==> config.mk <==
export PLATFORM = asap7
export DESIGN_NAME = dmem_arbiter
export DESIGN_NICKNAME = d
export VERILOG_FILES = /design/src/rtl/dmem_arbiter_pkg.sv /design/src/rtl/dmem_arbiter_streak.sv /design/src/rtl/dmem_arbiter.sv
export SDC_FILE = /design/constraint.sdc
export NUM_CORES = 1
export LEC_CHECK = 0
export CAP_MARGIN = 40
export CORE_MARGIN = 0.5
export CORE_UTILIZATION = 35
export CORNER = BC
export CTS_BUF_LIST = BUFx16f_ASAP7_75t_R
export DETAILED_ROUTE_END_ITERATION = 7
export DONT_BUFFER_PORTS = 1
export PLACE_DENSITY_LB_ADDON = 0.08
export SYNTH_ARGS = -nofsm -noshare
export SYNTH_HDL_FRONTEND = slang
export SYNTH_SLANG_ARGS = --single-unit
==> constraint.sdc <==
# times in ps, capacitances in fF
create_clock -name clk_i -period 250 [get_ports clk_i]
set_input_delay 50 -clock clk_i [delete_from_list [all_inputs] [get_ports clk_i]]
set_output_delay 50 -clock clk_i [all_outputs]
set_load 5 [all_outputs]
==> src/rtl/dmem_arbiter_pkg.sv <==
// dmem_arbiter_pkg: shared types for the data-memory arbiter.
package dmem_arbiter_pkg;
    typedef logic [9:0]  logic10;
    typedef logic [31:0] logic32;
    typedef enum logic {NORMAL, BOOST} arb_state_t;
    typedef enum logic [1:0] {OWNER_NONE, OWNER_CPU, OWNER_DBG} arb_owner_t;
endpackage

==> src/rtl/dmem_arbiter_streak.sv <==
// arb_streak_counter: saturating count of contested CPU wins with clear and threshold flag.
module arb_streak_counter #(
    parameter int MAX_STREAK = 4
) (
    input  logic clk_i,
    input  logic rst_ni,
    input  logic clr_i,
    input  logic inc_i,
    output logic thresh_o
);
    localparam int W = $clog2(MAX_STREAK + 1);
    logic [W-1:0] count_q, count_d;
    always_comb begin
        count_d = clr_i ? '0 : (inc_i && count_q != W'(MAX_STREAK)) ? count_q + 1'b1 : count_q;
    end
    always_ff @(posedge clk_i or negedge rst_ni) begin
        if (!rst_ni) count_q <= '0;
        else         count_q <= count_d;
    end
    assign thresh_o = count_q == W'(MAX_STREAK - 1);
endmodule

==> src/rtl/dmem_arbiter.sv <==
// dmem_arbiter: shares single-port dmem between the CPU (default priority) and a debug port,
// with a streak counter that forces debug through after MAX_STREAK contested CPU wins.
module dmem_arbiter
    import dmem_arbiter_pkg::*;
#(
    parameter int ADDR_W     = 10,
    parameter int DATA_W     = 32,
    parameter int MAX_STREAK = 4
) (
    input  logic              clk_i,
    input  logic              rst_ni,
    input  logic              cpu_req_i,
    input  logic              cpu_we_i,
    input  logic [ADDR_W-1:0] cpu_addr_i,
    input  logic [DATA_W-1:0] cpu_wd_i,
    output logic              cpu_stall_o,
    output logic              cpu_rvalid_o,
    output logic [DATA_W-1:0] cpu_rd_o,
    input  logic              dbg_req_i,
    input  logic              dbg_we_i,
    input  logic [ADDR_W-1:0] dbg_addr_i,
    input  logic [DATA_W-1:0] dbg_wd_i,
    output logic              dbg_gnt_o,
    output logic              dbg_rvalid_o,
    output logic [DATA_W-1:0] dbg_rd_o,
    output logic              mem_en_o,
    output logic              mem_we_o,
    output logic [ADDR_W-1:0] mem_addr_o,
    output logic [DATA_W-1:0] mem_wd_o,
    input  logic [DATA_W-1:0] mem_rd_i
);
    arb_state_t        state_q, state_d;
    arb_owner_t        owner_q, owner_d;
    logic [DATA_W-1:0] cpu_rd_q, dbg_rd_q;
    logic              contested, cpu_win, dbg_win, streak_clr, streak_inc, at_thresh;

    // Grants are gated by reset so nothing reaches memory while it is held.
    assign contested = cpu_req_i & dbg_req_i;
    assign dbg_win   = rst_ni & dbg_req_i & (~cpu_req_i | state_q == BOOST);
    assign cpu_win   = rst_ni & cpu_req_i & ~dbg_win;

    assign cpu_stall_o = cpu_req_i & ~cpu_win;
    assign dbg_gnt_o   = dbg_win;
    assign mem_en_o    = cpu_win | dbg_win;
    assign mem_we_o    = cpu_win ? cpu_we_i   : dbg_win ? dbg_we_i   : 1'b0;
    assign mem_addr_o  = cpu_win ? cpu_addr_i : dbg_win ? dbg_addr_i : '0;
    assign mem_wd_o    = cpu_win ? cpu_wd_i   : dbg_win ? dbg_wd_i   : '0;

    assign streak_inc = state_q == NORMAL & contested;
    assign streak_clr = dbg_win & (state_q == BOOST | ~cpu_req_i);

    arb_streak_counter #(.MAX_STREAK(MAX_STREAK)) u_streak (
        .clk_i    (clk_i),
        .rst_ni   (rst_ni),
        .clr_i    (streak_clr),
        .inc_i    (streak_inc),
        .thresh_o (at_thresh)
    );

    always_comb begin
        state_d = (streak_inc & at_thresh) ? BOOST : (state_q == BOOST & dbg_win) ? NORMAL : state_q;
        owner_d = (cpu_win & ~cpu_we_i) ? OWNER_CPU : (dbg_win & ~dbg_we_i) ? OWNER_DBG : OWNER_NONE;
    end

    always_ff @(posedge clk_i or negedge rst_ni) begin
        if (!rst_ni) begin
            state_q  <= NORMAL;
            owner_q  <= OWNER_NONE;
            cpu_rd_q <= '0;
            dbg_rd_q <= '0;
        end else begin
            state_q <= state_d;
            owner_q <= owner_d;
            if (owner_q == OWNER_CPU) cpu_rd_q <= mem_rd_i;
            if (owner_q == OWNER_DBG) dbg_rd_q <= mem_rd_i;
        end
    end

    // Read data is live during the return cycle, then held until the next read to that port.
    assign cpu_rvalid_o = owner_q == OWNER_CPU;
    assign dbg_rvalid_o = owner_q == OWNER_DBG;
    assign cpu_rd_o     = cpu_rvalid_o ? mem_rd_i : cpu_rd_q;
    assign dbg_rd_o     = dbg_rvalid_o ? mem_rd_i : dbg_rd_q;
endmodule

[Word level (Yosys, flattened, before mapping)]
Cells that the tools add are included.
Cells by class
  bitwise gates (word level): 20
  multiplexer cells: 14
  reductions and logical operators: 3
  equal/unequal tests: 4
  add/sub/neg operators: 1
Operators with widths (count)
  2-to-1 mux 32 bit: 4
  2-to-1 mux 10 bit: 2
  AND 1 bit: 12
  2-to-1 mux 3 bit: 2
  inverter 1 bit: 6
  2-to-1 mux 1 bit: 4
  2-to-1 mux 2 bit: 2
  nonzero test 2 bit: 2
  adder 3 x 1 -> 3 bit, second input constant: 1
  == test 3 x 2 -> 1 bit, second input constant: 1
  inequality test 3 bit, second input constant: 1
  == test 2 x 1 -> 1 bit, second input constant: 1
  == test 2 bit, second input constant: 1
  bitwise OR 1 bit: 2
  logical AND 1 bit: 1
Storage, ports and cells
  register bits: 70

[Longest topological paths before layout]
Gate-level depths: netlist (run 1).
  word-level depth: 7
  depth in mapped cells: 5
  depth with buffers taken out: 4

[Modules after synthesis]
From an unflattened synthesis (run 1), not the netlist that was laid out.
Second synthesis, totals
  cells, all modules: 424
  area, all modules: 56.891 sq um
Modules (own cells, without submodules)
  dmem_arbiter: times used 1, seq. area each 25.398 sq um, cells an instance 406, area an instance 54.485 sq um
  arb_streak_counter: times used 1, seq. area each 1.137 sq um, cells an instance 18, area an instance 2.406 sq um

[Worst setup path after synthesis (run 1)]
OpenSTA, ideal clock, no wires.
  path type: register to output
  start: reg owner_q[1]
  end: out dbg_rd_o[22]
  path slack: 61.0 ps
  stages on the path, launching flop included: 5
  arrival: 139.0 ps
  required time: 200.0 ps
  cell sequence: DFFASRHQNx1 INVx2 AND2x2 BUFx3 OA21x2
On the way
  cells in the longest elaborated chain, start to end: 2
RTL lines
  start, declared: line dmem_arbiter.sv:33  | arb_owner_t owner_q, owner_d;
  start signal, assigned: line dmem_arbiter.sv:73  | owner_q <= owner_d;
  == test 2 bit: line dmem_arbiter.sv:81  | assign dbg_rvalid_o = owner_q == OWNER_DBG;
  named net dbg_rvalid_o: line dmem_arbiter.sv:24  | output logic dbg_rvalid_o,
  2-to-1 mux 32 bit
  end, declared: line dmem_arbiter.sv:25  | output logic [DATA_W-1:0] dbg_rd_o,
The timed path passes the listed nets, and every way through them passes these cells.

[Final worst setup path (run 1)]
  start: reg state_q
  end: out mem_addr_o[5]
On the way
  cells in the longest elaborated chain, start to end: 5
  elaborated cells on any way between the ends: 6
  classes of those cells: mux (2); bitwise (4)
RTL lines
  start, declared: line dmem_arbiter.sv:32  | arb_state_t state_q, state_d;
  start signal, assigned: line dmem_arbiter.sv:72  | state_q <= state_d;
  bitwise OR 1 bit (*): line dmem_arbiter.sv:39  | assign dbg_win = rst_ni & dbg_req_i & (~cpu_req_i | state_q == BOOST);
  AND 1 bit (*): line dmem_arbiter.sv:39
  inverter 1 bit: line dmem_arbiter.sv:40  | assign cpu_win = rst_ni & cpu_req_i & ~dbg_win;
  AND 1 bit: line dmem_arbiter.sv:40
  2-to-1 mux 10 bit (*): line dmem_arbiter.sv:46  | assign mem_addr_o = cpu_win ? cpu_addr_i : dbg_win ? dbg_addr_i : '0;
  end, declared: line dmem_arbiter.sv:28  | output logic [ADDR_W-1:0] mem_addr_o,
Every way passes the cells marked *; elsewhere a longest branch is shown, timed or not.

==> key figures, run 1 <==
Outcome
  – Outcome: complete, no violations

Logic synthesis
  – Top_reg_cell synth: DFFASRHQNx1
  – Number of distinct library cells after synthesis: 20
  – Post-synthesis xor/xnor area fraction: 0
  – Post-synthesis compound-gate area fraction: 0.2385
  – FFs w/ async S/R, synth: 1.000
  – Simple-gate share of the synthesized area: 0.1364
  – Post-synthesis cell area: slightly above 50 sq um
  – Main combinational cell family by area after synthesis: compound AO/OA/AOI/OAI gates
  – Fraction of the mapped netlist area in adder cells: 0
  – Post-synthesis sequential area ratio: 0.5118
  – Synth Register Bits: 70
  – Synth area leaders: DFFASRHQNx1, OA21x2, OR3x1, AO32x1, INVx1
  – Synth Area per Inst: about 0.14 sq um
  – Top cells by count, synth: DFFASRHQNx1, INVx1, OA21x2
  – Synth Instances: ~370
  – Area leader, netlist: DFFASRHQNx1
  – Yosys warns: 1
  – Post-synth top area share: 0.5118

Floorplanning
  – Placeable Area: ~140 sq um
  – # rows: 44
  – Die Area: roughly 170 sq um
  – Die span in x: ~13 microns
  – Die Y: roughly 13 microns
  – Starting density of the core: 0.3608
  – IO Pins: about 230

Placement
  – PortBufs: 0
  – Routability Congestion: between 0.6 and 0.7
  – Post-DP HPWL: between 900 and 1000 microns
  – Placed insts: ~500

Layout
  – Layout area overhead: 15.19%
  – Final std cells w/o fill: 526
  – Share of cells above drive strength 1: 0.2329
  – N_diodes: 0
  – Finished Core Util: 0.4156
  – Fill count: roughly 770
  – Post-layout nets: roughly 560

Timing
  – Max-slew headroom: 0.6730
  – Least-Margin Pin Slew: approximately 100 ps
  – Setup Skew: about 1.8 ps
  – Setup violators final: 0
  – Fin crit share: 0.9618
  – Fin crit period: between 200 and 250 ps
  – Peak Freq: between 4000 and 5000 MHz
  – Endpoints failing hold: 0
  – Final hold slack: 8.718 ps
  – Sum Neg Setup Slack: 0 ps
  – Slew Limit Fails: 0
  – RSZ-0062 raised after global routing: false

Setup path
  – Crit path kind: register to primary output
  – CP arrival: 190 ps
  – CP Capture Type: primary output
  – CP max FO: 31
  – CP Launch Type: register
  – CP required: approximately 200 ps

Min path
  – Hold Crit Class: input pin to register

Routing
  – DRT antenna net count: 0
  – Vias per cell: 7.487
  – Detailed Route Iter0 Violations: 134
  – Via Count: between 3000 and 4000
  – Number of remaining DRC errors: 0
  – Final WL: between 1000 and 1500 microns
  – DR WL/cell: ~2.6 microns
  – 1st-pass router iterations: 3

Power
  – VDD IR-drop max: about 5.4 mV
  – Total power: between 1500 and 2000 uW
  – Pleak: ~0.028 uW
  – Pwr dens: roughly 28000 nW/um^2

Clock network
  – CTS Buffer Depth: 2
  – Setup bufs post-CTS: 0
  – CTS tree: done
  – Total CTS buffers: 9
  – Root Driver: BUFx16f
  – H-tree Lvls: 3
  – Clock Sinks: 70
  – Reg clk slew, reported paths: between 7 and 8 ps
  – Worst-Skew Late Latency: about 36 ps

GRT
  – GRT Overall Usage: 0.09358
  – Largest net degree at the start of global routing: 56
  – Gr ovfl total: 0
  – Vias in the first global route: approximately 3700
  – First-pass GRT wire length: 1999 microns

Run
  – Maximum Capacitance Violations: 0
-- layout by cell type (no fill, tap or decap), drive strengths merged --
cell       instances
OR3               64
INV               77
NOR2               4
OA21              66
NAND2              3
OA211              2
AO32              42
AND2               4
NAND3              1
AND3               4
AO21               3
OAI21              1
BUF               26
TIEHI             70
DFFASRHQN         70
AOI21              1
-- layer usage --
metal,vias to the layer above,global-route usage,wire length (microns),part of all wire
M6,0,0,0,0
M5,0,0.04660,114,0.084
M1,1336,-,-,-
M2,2072,0.2013,504,0.37
M4,132,0.05964,184,0.13
M3,398,0.1592,561,0.41
M7,-,0,0,0
-- cell type report --
| type | instances | area (sq um) | share of cell area |
|---|---|---|---|
| clock inverters | 5 | 0.2624 | 0.004395 |
| well taps | 88 | 2.566 | 0.04297 |
| repair buffers | 17 | 1.677 | 0.02808 |
| inverters | 72 | 3.178 | 0.05322 |
| clock buffers | 9 | 2.887 | 0.04834 |
| flip-flops and latches | 70 | 26.54 | 0.4443 |
| multi-input cells | 195 | 19.55 | 0.3274 |
| tie cells | 70 | 3.062 | 0.05127 |
-- path summary, 6_finish.rpt --
check	startpoint	end	slack, ps	cells past startpoint
min in group asynchronous	rst_ni	cpu_rd_q[14]$_DFF_PN0_	13	1
max in group asynchronous	rst_ni	dbg_rd_q[29]$_DFF_PN0_	153	2
setup reg to reg	owner_q[0]$_DFF_PN0_	dbg_rd_q[25]$_DFF_PN0_	82	4
hold / removal	dbg_we_i	owner_q[1]$_DFF_PN0_	9	1
setup / recovery	state_q$_DFFE_PN0P_	mem_addr_o[5]	10	3
hold reg to reg	state_q$_DFFE_PN0P_	state_q$_DFFE_PN0P_	44	1
-- worst max-delay path, stage by stage, from the launching register on --
cell and delay (ps):
DFFASRHQNx1 51, OA211x2 30, BUFx3 26, AO32x1 42
-- sequential cells by signal (all words and copies together), names as in the netlist --
name and cells:
state_q 1, u_streak.count_q 3, cpu_rd_q 32, owner_q 2
dbg_rd_q 32
-- kinds of logic after synthesis --
logic type | Yosys count
other | 1
buffers and inverters | 103
flip-flops | 70
AND/OR/NAND/NOR | 80
AO/OA/AOI/OAI | 115
-- through the flow --
stage          worst slack [ps]  area (sq um)
2_1_floorplan             60.97         54.86
3_3_place_gp              44.63         55.91
3_5_place_dp              39.28         55.91
4_1_cts                   7.210         59.28
5_1_grt                   3.892         59.72
6_report                  9.562         59.72
-- power breakdown --
| group | internal [uW] | switching (uW) | leakage [uW] |
|---|---|---|---|
| Combinational | 173 | 398 | 0.0161 |
| Sequential | 559 | 41.7 | 0.00851 |
| Clock | 331 | 181 | 0.00307 |
-- what timing repair did --
item                                   in CTS  in global routing
setup endpoints to repair                   0                 13
hold buffers                                3                  0
endpoints found under the hold margin      55                  0
gates resized for setup                     0                  2
No activity file was read; power rests on OpenSTA's default activity.
==> inputs of run 2 (changes only) <==
Settings changed: CTS_BUF_LIST BUFx16f_ASAP7_75t_R to BUFx8_ASAP7_75t_R, CTS_CLUSTER_SIZE set to 30.
==> run 2 against run 1 <==
  * Combinational power hardly changed
  * Die area did not move
  * Highest routed layer unchanged
  * Sequential cell count stayed put
  * Largest power group unchanged
==> key figures, run 2 (synthesized netlist as in run 1, its figures left out) <==
Outcome
  – Outcome: complete, no violations

Timing
  – Fin crit share: 0.9663
  – Endpoints failing hold: 0
  – Setup violators final: 0
  – Max-slew headroom: 0.6446
  – Peak Freq: 4140 MHz
  – Sum Neg Setup Slack: 0 ps
  – Setup Skew: between 2 and 2.5 ps
  – Slew Limit Fails: 0
  – Least-Margin Pin Slew: roughly 110 ps
  – RSZ-0062 raised after global routing: false
  – Fin crit period: ~240 ps

Power
  – Pleak: approximately 0.026 uW
  – Clock power share: 0.213
  – Sequential group share of total power: 0.402
  – Comb pwr share: 0.385
  – Psw: 586.5 uW
  – Pwr dens: between 20000 and 30000 nW/um^2
  – Switching share of power: 0.3947
  – VDD IR-drop max: between 4 and 5 mV
  – P_int: around 900 uW

GRT
  – GRT busiest layer: M2
  – Largest net degree at the start of global routing: just over 70
  – First-pass GRT wire length: between 1500 and 2000 microns
  – M3 Use GR: 0.1571
  – Vias in the first global route: about 3600
  – GR Util M2: 0.1925
  – Routing usage on M4: 0.05736
  – Gr ovfl total: 0
  – GRT Overall Usage: 0.09119

Run
  – Maximum Capacitance Violations: 0

Floorplanning
  – Die Y: between 10 and 15 microns
  – Die span in x: about 13 microns
  – Placeable Area: roughly 140 sq um
  – Die Area: between 150 and 200 sq um
  – # rows: 44
  – IO Pins: 234
  – Starting density of the core: 0.3608

Setup path
  – R2r worst-path depth: 4
  – RR Endpoint: dbg_rd_q[25]$_DFF_PN0_
  – CP max FO: 32
  – Worst Setup SP: owner_q[0]$_DFF_PN0_
  – Crit path kind: register to primary output
  – Reg2reg setup slack: between 80 and 90 ps
  – CP arrival: 192 ps
  – CP Launch Type: register
  – CP required: 200 ps
  – Setup crit end: dbg_rd_o[25]
  – CP Capture Type: primary output
  – Beginning of the worst register-to-register path: owner_q[0]$_DFF_PN0_

Routing
  – Via Count: between 3000 and 4000
  – DR WL/cell: 2.539 microns
  – Vias per cell: ~7.5
  – Number of remaining DRC errors: 0
  – Final WL: between 1000 and 1500 microns
  – DRT antenna net count: 0
  – 1st-pass router iterations: 4
  – Detailed Route Iter0 Violations: 94

Clock network
  – Clock Sinks: 70
  – CTS tree: done
  – Root Driver: BUFx8
  – Reg clk slew, reported paths: 11 ps
  – CTS Buffer Depth: 2
  – Worst-Skew Late Latency: roughly 40 ps
  – H-tree Lvls: 3
  – Total CTS buffers: 9

Placement
  – PortBufs: 0
  – Routability Congestion: approximately 0.63
  – Post-DP HPWL: approximately 900 microns
  – Placed inst area: ~56 sq um

Layout
  – Layout area overhead: 12.57%
  – Post-layout nets: 556
  – Most frequent cells in the layout: INVx1, DFFASRHQNx1, TIEHIx1, OA21x2, OR3x1
  – N_diodes: 0
  – Finished Core Util: 0.4061
  – Design area: a little under 60 sq um
  – Most common cell after layout, fill and taps aside: INVx1
  – Fill count: 770
  – Largest registers: cpu_rd_q (32), dbg_rd_q (32), u_streak.count_q (3)
  – Share of cells above drive strength 1: 0.2334

Min path
  – Hold Crit Class: input pin to register
[run 2: cell count changes in the layout (fill, tap and decap cells not counted), sizes merged]
cell | before | now
BUF | 26 | 25
[run 2: power groups by stage]
stage	clock network [uW]	registers [uW]	logic, uW
global route	336	602	592
floorplan	0	602	530
global placement	0	606	557
detailed placement	0	607	559
finish	316	598	572
CTS	324	600	570
[run 2: how the worst min path moves through the flow]
stage / startpoint / end / slack (ps) / cells past startpoint
6_report: dbg_we_i / owner_q[1]$_DFF_PN0_ / 5 / 1
5_1_grt: dbg_we_i / owner_q[1]$_DFF_PN0_ / 3 / 1
4_1_cts: dbg_we_i / owner_q[1]$_DFF_PN0_ / 4 / 1
3_5_place_dp: rst_ni / dbg_rd_q[8]$_DFF_PN0_ / 34 / 0
3_3_place_gp: rst_ni / dbg_rd_q[8]$_DFF_PN0_ / 34 / 0
2_1_floorplan: rst_ni / cpu_rd_q[0]$_DFF_PN0_ / 33 / 0
[run 2: timing repair]
| item | 4_1_cts | 5_1_grt |
|---|---|---|
| endpoints found under the setup margin | 0 | 86 |
| hold endpoints to repair | 70 | 0 |
| hold buffers | 1 | 0 |
| setup buffers | 0 | 1 |
| resized for setup | 0 | 3 |
[run 2: per-stage QoR]
| step | power, uW | hold slack (ps) | cells | worst slack [ps] |
|---|---|---|---|---|
| finish | 1486 | 4.776 | 525 | 8.431 |
| global route | 1530 | 2.704 | 525 | 0.9627 |
| CTS | 1493 | 3.642 | 523 | 3.338 |
| detailed placement | 1166 | 34.09 | 508 | 39.28 |
| global placement | 1163 | 34.18 | 508 | 44.63 |
| floorplan | 1132 | 33.10 | 438 | 60.97 |
[run 2: layout make-up]
cell class,count,area (sq um),area share
Sequential cell,70,26.54,0.4547
Multi-Input combinational cell,195,19.57,0.3352
Timing Repair Buffer,16,1.618,0.02773
Tap cell,88,2.566,0.04397
Inverter,72,3.178,0.05446
Tie cell,70,3.062,0.05246
Clock buffer,9,1.575,0.02698
Clock inverter,5,0.2624,0.004497
[run 2: worst max-delay path: stages (launching register included)]
cell	delay (ps)
DFFASRHQNx1	53
INVx2	11
BUFx3	38
OR3x1	20
OA21x2	24
[run 2: per-layer routing]
layer / part of all wire / routed length [microns]
M3: 0.41 / 553
M7: 0 / 0
M2: 0.37 / 491
M6: 0 / 0
M4: 0.13 / 175
M5: 0.084 / 112
==> inputs of run 3 (changes only) <==
Settings changed: ABC_AREA set to 1, SLEW_MARGIN set to 20.
==> run 3 against run 2 <==
  * First-iteration DRC count shrank 36%
  * Highest routed layer unchanged
  * Via count is 0.66% higher
  * Worst hold slack got worse by 0.91 ps
  * Global-route usage down 1.0 points
  * Cell area increased by 23%
  * Non-clock buffer count grew 46
  * Maximum frequency shrank 0.88%
  * Routed wire length decreased by 5.1%
  * Synthesized area grew 11%
  * Clock skew shrank 0.18 ps
  * Largest power group is now combinational cells
  * Synthesized cell count grew 5.7%
==> key figures, run 3 <==
Outcome
  – Outcome: complete, no violations

Timing
  – Slew Limit Fails: 0
  – Fin crit share: 0.9749
  – Setup violators final: 0
  – Endpoints failing hold: 0
  – Final hold slack: just under 4 ps
  – Least-Margin Pin Slew: approximately 100 ps
  – Setup Skew: roughly 2.2 ps
  – Fin crit period: 243.7 ps
  – Max-slew headroom: 0.6719
  – Sum Neg Setup Slack: 0 ps
  – Peak Freq: a little over 4000 MHz
  – RSZ-0062 raised after global routing: true

Routing
  – DRT antenna net count: 0
  – DR WL M4: 161 microns
  – Number of remaining DRC errors: 0
  – M2 wire length: ~430 microns
  – Vias per cell: 6.571
  – Max Used Layer: M5
  – M3 Wirelength: approximately 540 microns
  – Via Count: ~4000
  – 1st-pass router iterations: 3
  – DR WL/cell: 2.101 microns
  – Detailed Route Iter0 Violations: 60
  – Final WL: between 1000 and 1500 microns

Setup path
  – CP arrival: approximately 190 ps
  – Reg2reg setup slack: about 86 ps
  – Max stage delay on crit path: roughly 49 ps
  – RR Endpoint: dbg_rd_q[28]$_DFF_PN0_
  – Cell family contributing the most delay on the critical path: flip-flops
  – CP Capture Type: primary output
  – Worst Path Buf+Inv: 2
  – Setup crit end: mem_wd_o[7]
  – CP max FO: 28
  – CP most frequent cell: NAND2x2
  – Worst Setup SP: state_q$_DFFE_PN0P_
  – Beginning of the worst register-to-register path: owner_q[0]$_DFF_PN0_
  – CP Launch Type: register
  – CP required: 200 ps
  – Crit. path cell count: 6
  – Crit path kind: register to primary output
  – Slowest stage cell, crit path: DFFASRHQNx1
  – Worst path cell trace: NAND2x2, NAND2x2, NAND2x2, BUFx12f, OAI21x1, BUFx3
  – R2r worst-path depth: 5

Layout
  – Post-layout nets: approximately 630
  – Most frequent cells in the layout: DFFASRHQNx1, TIEHIx1, BUFx3, INVx1, OAI21x1
  – Largest registers: cpu_rd_q (32), dbg_rd_q (32), u_streak.count_q (3)
  – Design area: around 70 sq um
  – Share of cells above drive strength 1: 0.2579
  – Final std cells w/o fill: approximately 600
  – Layout area overhead: 25.13%
  – N_diodes: 0

Floorplanning
  – Placeable Area: about 160 sq um
  – Die Area: 190.5 sq um
  – IO Pins: roughly 230
  – # rows: 47
  – Die Y: around 14 microns
  – Die span in x: 13.80 microns
  – Starting density of the core: 0.3548

Power
  – Total power: 1706 uW
  – VDD IR-drop max: between 5 and 6 mV
  – Pwr dens: 23760 nW/um^2
  – Pleak: 0.03629 uW

Logic synthesis
  – Yosys warns: 1
  – Post-synth top area share: 0.4625
  – Most common cell in the netlist: DFFASRHQNx1
  – Top cells by count, synth: DFFASRHQNx1, INVx1, OAI21x1
  – Top_reg_cell synth: DFFASRHQNx1
  – Synth Area per Inst: about 0.15 sq um
  – Area leader, netlist: DFFASRHQNx1
  – Synth area leaders: DFFASRHQNx1, NAND3x1, OAI21x1, NOR2x1, OA21x2
  – Synth Instances: 390
  – Synth Register Bits: 70
  – Number of distinct library cells after synthesis: 19
  – FFs w/ async S/R, synth: 1.000
  – Post-synthesis cell area: about 57 sq um
  – Post-synthesis sequential area ratio: 0.4625

Placement
  – PortBufs: 0
  – Placed insts: 580
  – Placed inst area: ~66 sq um
  – Routability Congestion: 0.5754
  – Post-DP HPWL: between 900 and 1000 microns

GRT
  – Largest net degree at the start of global routing: 71
  – First-pass GRT wire length: slightly below 2000 microns
  – Gr ovfl total: 0
  – Vias in the first global route: 3847
  – GRT Overall Usage: 0.08106

Clock network
  – Reg clk slew, reported paths: 12 ps
  – H-tree Lvls: 3
  – Worst-Skew Late Latency: roughly 40 ps
  – Total CTS buffers: 9
  – Clock Sinks: 70
  – CTS tree: done
  – Root Driver: BUFx8
  – CTS Buffer Depth: 2

Min path
  – Hold Crit Class: input pin to register

Run
  – Maximum Capacitance Violations: 0
==> run 3: cell count changes after synthesis, sizes merged, moves of 2 or more <==
cell	previous run	this run
BUF	31	29
OA21	66	32
NAND3	1	43
INV	72	49
AO21	3	33
NOR2	4	39
OR3	64	0
OAI21	1	46
NAND2	3	38
AO32	42	0
AND3	4	1
OA211	2	0
==> run 3: power by group <==
group	switching [uW]	total, uW	internal (uW)
Combinational	483	730	248
Sequential	61.0	609	548
Clock	170	367	196
Total	714	1710	992
==> run 3: timing repair <==
| action | 4_1_cts | 5_1_grt |
|---|---|---|
| setup endpoints to repair | 43 | 61 |
| hold endpoints to repair | 70 | 0 |
| pin swaps | 0 | 10 |
| setup buffers | 1 | 2 |
| hold buffers | 1 | 0 |
| gates resized for setup | 0 | 23 |
==> run 3: cell families (layout without fill, tap and decap cells) <==
logic type,after synthesis,count (layout),share of synthesized area
compound gates,114,114,0.2074
other cells,1,70,0.0007624
xor+xnor,1,1,0.002795
simple gates,126,126,0.2511
buf+inv,78,127,0.07548
flops,70,70,0.4625
==> run 3: how the worst min path moves through the flow <==
| stage | start | endpoint | slack, ps | cells after the start |
|---|---|---|---|---|
| after floorplan | rst_ni | cpu_rd_q[0]$_DFF_PN0_ | 33 | 0 |
| after global placement | rst_ni | cpu_rd_q[18]$_DFF_PN0_ | 34 | 0 |
| after detailed placement | rst_ni | cpu_rd_q[18]$_DFF_PN0_ | 34 | 0 |
| after CTS | cpu_we_i | owner_q[0]$_DFF_PN0_ | 3 | 1 |
| after global routing | cpu_we_i | owner_q[0]$_DFF_PN0_ | 2 | 1 |
| final | cpu_we_i | owner_q[0]$_DFF_PN0_ | 4 | 1 |
==> run 3: area by class of cell <==
type / instances / area (sq um)
tie cells: 70 / 3.062
fillers: 815 / 89.93
clock inverters: 6 / 0.7436
multi-input cells: 241 / 28.07
flip-flops and latches: 70 / 26.54
repair buffers: 62 / 6.721
clock buffers: 10 / 1.750
well taps: 94 / 2.741
inverters: 49 / 2.172
==> run 3: layer usage <==
layer | vias to the layer above | track usage
M7 | - | 0
M6 | 0 | 0
M5 | 0 | 0.04817
M4 | 167 | 0.05038
M2 | 2044 | 0.1672
M1 | 1399 | -
M3 | 346 | 0.1399
==> run 3: stage by stage <==
step,utilization,worst slack [ps]
CTS,0.4265,0.5648
global placement,0.4101,26.05
detailed placement,0.4101,19.78
global route,0.4439,-0.9917
finish,0.4439,6.283
floorplan,-,30.41
